File: config.mk
export PLATFORM = asap7
export DESIGN_NAME = vga_sync_decoder
export DESIGN_NICKNAME = d
export VERILOG_FILES = /design/src/rtl/vga_sync_decoder.sv
export SDC_FILE = /design/constraint.sdc
export NUM_CORES = 1
export LEC_CHECK = 0
export ABC_AREA = 1
export BUFFER_PORTS_ARGS = -buffer_cell BUFx2_ASAP7_75t_R
export CAP_MARGIN = 30
export CORE_MARGIN = 0.5
export CORE_UTILIZATION = 60
export CORNER = BC
export DETAILED_ROUTE_END_ITERATION = 12
export PLACE_DENSITY_LB_ADDON = 0.25
export SETUP_SLACK_MARGIN = 20.0
export SYNTH_ARGS = -nofsm -noshare
export SYNTH_HDL_FRONTEND = slang
export SYNTH_SLANG_ARGS = --single-unit
File: constraint.sdc
# times in ps, capacitances in fF
create_clock -name clk -period 1030 [get_ports clk]
set_input_delay 51.5 -clock clk [delete_from_list [all_inputs] [get_ports clk]]
set_output_delay 51.5 -clock clk [all_outputs]
set_load 3 [all_outputs]
File: src/rtl/vga_sync_decoder.sv
// vga_sync_decoder: samples an incoming HS/VS/RGB stream and measures the
// line and frame lengths. Once the timing is stable it locks onto it and
// recovers column, line, display-area and packed 32-bit pixels.
module vga_sync_decoder #(
    parameter int DEEP_COLOR = 1,
    parameter int RES_X      = 640,
    parameter int RES_Y      = 480,
    parameter int H_START    = 48,
    parameter int V_START    = 33
) (
    input  logic                  clk,
    input  logic                  rst_n,
    input  logic                  HS,
    input  logic                  VS,
    input  logic [DEEP_COLOR-1:0] R,
    input  logic [DEEP_COLOR-1:0] G,
    input  logic [DEEP_COLOR-1:0] B,
    output logic [9:0]            COL,
    output logic [8:0]            LINE,
    output logic                  inDisplayArea,
    output logic [31:0]           pixel,
    output logic                  locked,
    output logic                  frame_start,
    output logic [10:0]           h_total,
    output logic [9:0]            v_total
);

    localparam logic [10:0] H_BEG = 11'(H_START);
    localparam logic [10:0] H_END = 11'(H_START + RES_X);
    localparam logic [9:0]  V_BEG = 10'(V_START);
    localparam logic [9:0]  V_END = 10'(V_START + RES_Y);

    typedef enum logic [1:0] {SEARCH, MEASURE, LOCKED} state_t;

    // Place a component in the top bits of its byte, zero-filling below.
    function automatic logic [7:0] msb_align(input logic [DEEP_COLOR-1:0] c);
        logic [7:0] b;
        b = '0;
        b[7 -: DEEP_COLOR] = c;
        return b;
    endfunction

    logic                  hs_q, hs_d, vs_q, vs_d, hs_prev_q, hs_prev_d, vs_prev_q, vs_prev_d;
    logic [DEEP_COLOR-1:0] r_q, r_d, g_q, g_d, b_q, b_d;
    logic                  hs_fall, hs_rise, vs_fall, vs_rise;
    logic [10:0]           hcnt_q, hcnt_d, hpos_q, hpos_d;
    logic [9:0]            lcnt_q, lcnt_d, vpos_q, vpos_d;
    logic [11:0]           line_len;
    state_t                state_q, state_d;
    logic [10:0]           ref_h_q, ref_h_d, h_total_q, h_total_d;
    logic [9:0]            v_total_q, v_total_d;
    logic                  disp_q, disp_d, frame_start_q, frame_start_d;
    logic [9:0]            col_q, col_d;
    logic [8:0]            line_q, line_d;
    logic [31:0]           pixel_q, pixel_d;

    // Input capture plus one extra delay on the syncs for edge detection.
    always_comb begin
        hs_d      = HS;
        vs_d      = VS;
        r_d       = R;
        g_d       = G;
        b_d       = B;
        hs_prev_d = hs_q;
        vs_prev_d = vs_q;
        hs_fall   = hs_prev_q & ~hs_q;
        hs_rise   = ~hs_prev_q & hs_q;
        vs_fall   = vs_prev_q & ~vs_q;
        vs_rise   = ~vs_prev_q & vs_q;
    end

    // Syncs reset to their idle (high) level so release does not fake an edge.
    always_ff @(posedge clk or negedge rst_n) begin
        if (!rst_n) begin
            hs_q      <= 1'b1;
            vs_q      <= 1'b1;
            hs_prev_q <= 1'b1;
            vs_prev_q <= 1'b1;
            r_q       <= '0;
            g_q       <= '0;
            b_q       <= '0;
        end else begin
            hs_q      <= hs_d;
            vs_q      <= vs_d;
            hs_prev_q <= hs_prev_d;
            vs_prev_q <= vs_prev_d;
            r_q       <= r_d;
            g_q       <= g_d;
            b_q       <= b_d;
        end
    end

    // Saturating line/frame length counters and sync-relative positions.
    always_comb begin
        hcnt_d   = hs_fall ? '0 : ((hcnt_q == '1) ? hcnt_q : hcnt_q + 11'd1);
        lcnt_d   = vs_fall ? '0 : ((hs_fall && lcnt_q != '1) ? lcnt_q + 10'd1 : lcnt_q);
        hpos_d   = hs_rise ? '0 : ((hpos_q == '1) ? hpos_q : hpos_q + 11'd1);
        vpos_d   = vs_rise ? '0 : ((hs_rise && vpos_q != '1) ? vpos_q + 10'd1 : vpos_q);
        line_len = {1'b0, hcnt_q} + 12'd1;
    end

    // Counter registers.
    always_ff @(posedge clk or negedge rst_n) begin
        if (!rst_n) begin
            hcnt_q <= '0;
            lcnt_q <= '0;
            hpos_q <= '0;
            vpos_q <= '0;
        end else begin
            hcnt_q <= hcnt_d;
            lcnt_q <= lcnt_d;
            hpos_q <= hpos_d;
            vpos_q <= vpos_d;
        end
    end

    // Lock FSM: next state, reference line length and latched totals.
    always_comb begin
        state_d   = state_q;
        ref_h_d   = ref_h_q;
        h_total_d = h_total_q;
        v_total_d = v_total_q;
        unique case (state_q)
            SEARCH: begin
                ref_h_d = '0;
                if (vs_fall) state_d = MEASURE;
            end
            MEASURE: begin
                if (hs_fall) begin
                    if (ref_h_q == '0)
                        ref_h_d = line_len[10:0];
                    else if ({1'b0, ref_h_q} != line_len)
                        ref_h_d = '0;
                end
                // The frame check sees this cycle's line update when both edges coincide.
                if (vs_fall) begin
                    if (ref_h_d != '0 && lcnt_q >= V_END && ref_h_d >= H_END) begin
                        h_total_d = ref_h_d;
                        v_total_d = lcnt_q;
                        state_d   = LOCKED;
                    end else begin
                        ref_h_d = '0;
                    end
                end
            end
            LOCKED: begin
                if (hs_fall && line_len != {1'b0, h_total_q}) state_d = SEARCH;
                if (vs_fall && lcnt_q != v_total_q) state_d = SEARCH;
            end
            default: state_d = SEARCH;
        endcase
        if (hcnt_q == '1 || lcnt_q == '1) state_d = SEARCH;
    end

    // Lock FSM state register.
    always_ff @(posedge clk or negedge rst_n) begin
        if (!rst_n) begin
            state_q   <= SEARCH;
            ref_h_q   <= '0;
            h_total_q <= '0;
            v_total_q <= '0;
        end else begin
            state_q   <= state_d;
            ref_h_q   <= ref_h_d;
            h_total_q <= h_total_d;
            v_total_q <= v_total_d;
        end
    end

    // Display area uses next-cycle lock so it drops together with locked.
    always_comb begin
        disp_d        = (state_d == LOCKED) && (hpos_d >= H_BEG) && (hpos_d < H_END) &&
                        (vpos_d >= V_BEG) && (vpos_d < V_END);
        col_d         = col_q;
        line_d        = line_q;
        pixel_d       = '0;
        frame_start_d = 1'b0;
        if (disp_d) begin
            col_d         = 10'(hpos_d - H_BEG);
            line_d        = 9'(vpos_d - V_BEG);
            pixel_d       = {8'h00, msb_align(r_q), msb_align(g_q), msb_align(b_q)};
            frame_start_d = (col_d == '0) && (line_d == '0);
        end
    end

    // Output registers.
    always_ff @(posedge clk or negedge rst_n) begin
        if (!rst_n) begin
            disp_q        <= 1'b0;
            col_q         <= '0;
            line_q        <= '0;
            pixel_q       <= '0;
            frame_start_q <= 1'b0;
        end else begin
            disp_q        <= disp_d;
            col_q         <= col_d;
            line_q        <= line_d;
            pixel_q       <= pixel_d;
            frame_start_q <= frame_start_d;
        end
    end

    assign COL           = col_q;
    assign LINE          = line_q;
    assign inDisplayArea = disp_q;
    assign pixel         = pixel_q;
    assign locked        = (state_q == LOCKED);
    assign frame_start   = frame_start_q;
    assign h_total       = h_total_q;
    assign v_total       = v_total_q;

endmodule

==> results of run 1 <==
## flip-flops by register name (all words and copies together) (netlist names), 10 cells and up
signal / cells
h_total: 11
hcnt_q: 11
hpos_q: 11
ref_h_q: 11
COL: 10
lcnt_q: 10
v_total: 10
vpos_q: 10
## per-stage QoR
stage	power, mW	util (%)
global placement	0.194	65.4
finish	0.270	66.9
floorplan	0.189	-
global route	0.281	66.9
CTS	0.271	66.9
detailed placement	0.194	65.8
## worst min path at each step
| stage | cells past startpoint | slack (ps) | end | startpoint |
|---|---|---|---|---|
| 2_1_floorplan | 0 | 26 | hs_prev_d | rst_n |
| 3_3_place_gp | 1 | 36 | pixel[7] | b_q |
| 3_5_place_dp | 1 | 36 | pixel[15] | g_q |
| 4_1_cts | 2 | 8 | hs_prev_d | HS |
| 5_1_grt | 2 | 4 | hs_prev_d | HS |
| 6_report | 2 | 9 | hs_prev_d | HS |
## logic make-up (layout without fill, tap and decap cells)
logic type / Yosys count / in the layout / share of synthesized area [%]
other: 2 / 136 / 0.0862
xor gates and xnor gates: 32 / 32 / 5.09
buffers and inverters: 199 / 224 / 10.5
and+or+nand+nor: 265 / 265 / 26.7
AOI/OAI and AO/OA: 159 / 159 / 17.7
DFF: 107 / 107 / 40.0
## cell usage in the layout, fill, tap and decap left out, types with 21 or more instances in the layout
cell and instances:
BUFx2 60, XOR2x2 23, NOR2x1 75, NAND2x1 83, INVx1 145, TIEHIx1 107, NAND3x1 36, OAI21x1 47
TIELOx1 29, AOI21x1 23, AO21x1 47, AND2x2 21, DFFASRHQNx1 107
## routing by layer
layer / global-route usage (%) / part of all wire [%] / up-vias
M1: - / - / 2557
M2: 26.2 / 36 / 3719
M3: 23.5 / 54 / 335
M4: 1.81 / 7.0 / 84
M5: 3.48 / 3.3 / 0
M6: 0 / 0 / 0
M7: 0 / 0 / -
## worst max-delay path, cell delays in order, from the launching register on
cell	delay [ps]
DFFASRHQNx1	75
NOR2x2	31
NAND2x2	25
NOR2x2	20
NAND2x2	14
XOR2x2	34
XOR2x1	20
NAND2x1	9
OAI21x1	33
AOI21x1	23
NAND2x1	18
NOR2x1	12
NAND2x1	10
AOI21x1	14
NAND3x2	61
AOI21x1	21
BUFx10	26
BUFx10	24
NAND3x1	13
NAND2x1	8
## cell usage after synthesis (6+ instances only)
library cell	instances
INVx1	145
DFFASRHQNx1	107
NAND2x1	83
NOR2x1	75
AO21x1	47
OAI21x1	47
BUFx2	43
NAND3x1	36
AOI21x1	23
XOR2x2	23
AND2x2	21
AND3x1	17
OAI22x1	13
OA21x2	9
AO22x1	8
XNOR2x2	7
NOR3x1	6
OR4x1	6
## power groups by stage
stage               Sequential [mW]  Clock (mW)  Combinational (mW)
global placement              0.116           0              0.0779
floorplan                     0.113           0              0.0758
global route                  0.114      0.0840              0.0830
finish                        0.113      0.0779              0.0789
detailed placement            0.116           0              0.0780
CTS                           0.113      0.0794              0.0787
## final cells by class
class | count | share of cell area, %
Clock buffer | 12 | 1.01
Clock inverter | 4 | 0.285
Inverter | 146 | 5.71
Multi-Input combinational cell | 456 | 44.7
Sequential cell | 107 | 36.1
Tap cell | 96 | 2.49
Tie cell | 136 | 5.29
Timing Repair Buffer | 62 | 4.45
==> run metrics, run 1 <==
outcome complete, no violations; area grow syn2layout 10.7%; final clock skew about 4.1 ps; CTS Buf Count 9; worst hold slack around 9.0 ps; starting density of the core 60.4%; Crit path arrival time between 500 and 600 ps; Worst Setup End Kind register; post-route ant nets 0; sequential area share after synthesis between 30% and 40%; core area 168 um2; Reg area 40.6 um2; GRT overflow 0; Max clock buf depth 2; Fmax 1950 MHz; global-route wire length before repair ~2.8 mm; startpoint types register; HPWL Detailed between 1 and 1.5 mm; VDD IR max 933 uV; WL per Instance roughly 1.7 um; worst flop-to-flop path startpoint hcnt_q[0]; fin cells just over 1000; Syn Inst Count 764; M3 routed WL ~920 um; final wirelength between 1.5 and 2 mm; cell area power density 2400 mW/mm2; distinct cell type count after synthesis 38; Fillers 961; r2r setup slk slightly above 500 ps; worst reg2reg endpoint LINE[2]; CTS Hold Bufs 5; placed inst area roughly 110 um2; Slew Viols, Final 0; die area around 200 um2; Final WS setup 516 ps; Sink Count ~110; largest net degree at the start of global routing 56; worst skew pair latency between 50 and 60 ps; Pre-Repair DR Iteration Count 4; Final setup viols 0; CTS tree done; Comb pwr share 29.2%; share of layout cells above drive strength 1 roughly 17%; H-tree Lvls 3; root buf cell BUFx4; crit path from hcnt_q[0]; Top FF cell, synth DFFASRHQNx1; Syn Area/Cell 0.133 um2; GR Util All Layers 11.2%; DRT iter0 DRCs ~170; M4 routed WL around 120 um; drt drc 0; Yosys top cell by area DFFASRHQNx1; Final Hold Violating Endpoints 0; crit path max fanout 42; Clock power frac around 29%; Synth area leaders DFFASRHQNx1 (40%), NAND2x1 (7.2%), NOR2x1 (6.5%); via count 6695; Tcrit/Tclk final 49.9%; HP Class in -> reg; Slew Limit Headroom between 40% and 50%; length in cells of the worst reg-to-reg path 19; leak pwr approximately 56 nW; top-area cell type share of the netlist area 40.0%; Final nets ~900; num ports 82; GP Congestion ~0.58; via/cell ratio ~6.6; CTS resizes 0; Clock transition at path regs ~23 ps; Post-Place Worst Slack approximately 530 ps; design area 112 um2; ANT cells 0; kind of critical path reg -> reg; Multi-input gate area between 50 and 60 um2; DP Cell Count roughly 1000; Critical Path RT between 1000 and 1500 ps; setup bufs post-CTS 0; min cycle time layout 514 ps; sw frac about two fifths; Die W 14.0 um; asr flop ratio synth between 90% and 100%; synth warn 1; M2 wire length around 620 um; Port Buffer Count 52; register bit total from synthesis ~110; row count between 40 and 50; Least-Margin Pin Slew roughly 180 ps; Die Y 14.0 um; Flop pwr share between 40% and 50%; max_cap viols 0; RSZ-0062 raised after global routing false; number of global-route vias before repair roughly 6000; CP endpoint LINE[2]; Cell Int Power about 0.16 mW; setup TNS 0 ps; Psw 0.112 mW; cell area after synthesis just over 100 um2
Power figures use the tool's default switching activity.
==> run 2, diff against run 1 <==
==> constraint.sdc (replaced) <==
# times in ps, capacitances in fF
create_clock -name clk -period 490 [get_ports clk]
set_input_delay 24.5 -clock clk [delete_from_list [all_inputs] [get_ports clk]]
set_output_delay 24.5 -clock clk [all_outputs]
set_load 3 [all_outputs]
==> run 2 against run 1 <==
- fmax up 14%
- routed wire length increased by 1.5%
- cell area up 1.1%
- first-iteration DRC count grew 6.1%
- critical endpoint is now LINE[5]
- global-route usage grew 0.25 points
- largest power group unchanged
- hold slack lost 7.3 ps
- clock power is 130% higher
- power increased by 120%
- largest cell class unchanged
==> run metrics, run 2 (same netlist as run 1, synthesis figures left out) <==
leak pwr 56.5 nW; M4 routed WL ~97 um; kind of critical path reg -> reg; Port Buffer Count 52; min cycle time layout about 450 ps; CTS Buf Count 9; Slew Viols, Final 0; cell area power density slightly above 5000 mW/mm2; startpoint types register; root buf cell BUFx4; length in cells of the worst reg-to-reg path 17; CTS tree done; Final setup viols 0; number of global-route vias before repair ~6300; M2 wire length 633 um; most frequent cells in the layout INVx1 (145), DFFASRHQNx1 (107), TIEHIx1 (107); Slew Limit Headroom between 40% and 50%; RSZ-0062 raised after global routing false; via count 6742; ANT cells 0; num ports 82; leading cell type in the layout, fill and taps excluded INVx1; Clock transition at path regs ~24 ps; Critical Path RT between 500 and 600 ps; Least-Margin Pin Slew about 190 ps; HPWL Detailed 1.36 mm; DRT iter0 DRCs about 180; setup bufs post-CTS 0; worst reg2reg endpoint LINE[5]; CTS Hold Bufs 16; worst path bufs/invs 1; Worst Setup End Kind register; via/cell ratio roughly 6.5; area grow syn2layout 11.9%; share of layout cells above drive strength 1 around 18%; max_cap viols 0; Fillers about 960; final clock skew roughly 4.6 ps; CTS resizes 0; fin cells approximately 1000; drt drc 0; Max clock buf depth 2; Pre-Repair DR Iteration Count 4; row count 48; DP Cell Count 1000; worst hold slack 1.71 ps; global-route wire length before repair 2.91 mm; Die Y between 10 and 15 um; WL per Instance 1.69 um; Final Hold Violating Endpoints 0; worst flop-to-flop path startpoint hcnt_q[1]; final wirelength approximately 1.7 mm; HP Class in -> async; slowest CP cell DFFASRHQNx1; crit path max fanout 19; Fmax 2230 MHz; max incr delay on CP between 60 and 70 ps; Highest Signal Layer M5; Die W ~14 um; Crit path arrival time between 400 and 500 ps; largest net degree at the start of global routing 62; worst skew pair latency ~50 ps; starting density of the core roughly 60%; worst-path cell chain NOR2x2, NAND2x2, NOR2x2, NAND2x2, XOR2x2, XOR2x1, NAND2x1, OAI21x1, AOI21x1, NOR2x1, NAND2x1, OAI21x1, NAND3x1, AOI21x1, INVx3, OAI21x1, NAND2x1; Sink Count approximately 110; die area roughly 200 um2; delay-heaviest family, CP simple AND/OR/NAND/NOR gates; core area between 150 and 200 um2; Crit. path cell count 17; M3 routed WL about 950 um; Tcrit/Tclk final approximately 90%; outcome complete, no violations; GR Util All Layers 11.5%; r2r setup slk approximately 41 ps; H-tree Lvls 3; Final nets between 900 and 1000; GRT overflow 0; setup TNS 0 ps; post-route ant nets 0; GP Congestion about 0.58; VDD IR max roughly 2200 uV
run 2: cell count changes in the layout (fill, tap and decap cells not counted):
cell,change
BUFx6f,+3
INVx5,+3
BUFx2,+8
BUFx8,+1
BUFx10,-3
INVx4,-2
BUFx3,+2
CKINVDCx5p33,+1
run 2: worst max path at each step:
stage	start	to
floorplan	hcnt_q[2]	COL[0]
global placement	hcnt_q[1]	LINE[5]
detailed placement	hcnt_q[1]	LINE[5]
CTS	hcnt_q[1]	LINE[5]
global route	hcnt_q[1]	LINE[4]
finish	hcnt_q[1]	LINE[5]
run 2: through the flow:
step / utilization, % / setup WS (ps) / total power [mW] / area [um2]
after floorplan: - / 102 / 0.397 / 107
after global placement: 65.8 / 58.2 / 0.408 / 111
after detailed placement: 65.8 / 51.1 / 0.409 / 111
after CTS: 67.6 / 46.1 / 0.588 / 114
after global routing: 67.6 / 28.0 / 0.607 / 114
final: 67.6 / 40.7 / 0.587 / 114
run 2: metal layers:
layer	vias to the layer above	track usage, %
M3	315	25.0
M7	-	0
M1	2583	-
M4	84	1.93
M5	0	3.26
M6	0	0
M2	3760	25.6
run 2: area by class of cell:
class	count	area, um2	area share (%)
flip-flops and latches	107	40.6	35.7
inverters	146	6.42	5.65
multi-input cells	456	50.2	44.2
repair buffers	75	5.80	5.11
tie cells	136	5.95	5.24
clock buffers	10	1.09	0.963
well taps	96	2.80	2.46
clock inverters	6	0.773	0.680
run 2: where the power goes:
group          switching, mW  total [mW]  internal [mW]
combinational          0.107       0.170         0.0627
sequential            0.0222       0.237          0.215
clock                  0.117       0.180         0.0629
run 2: worst reg2reg max path, stage delays in order (launching register included):
cell and delay, ps:
DFFASRHQNx1 65, NOR2x2 30, NAND2x2 25, NOR2x2 20, NAND2x2 15, XOR2x2 29
XOR2x1 23, NAND2x1 15, OAI21x1 26, AOI21x1 29, NOR2x1 16, NAND2x1 13
OAI21x1 10, NAND3x1 16, AOI21x1 31, INVx3 43, OAI21x1 20, NAND2x1 13
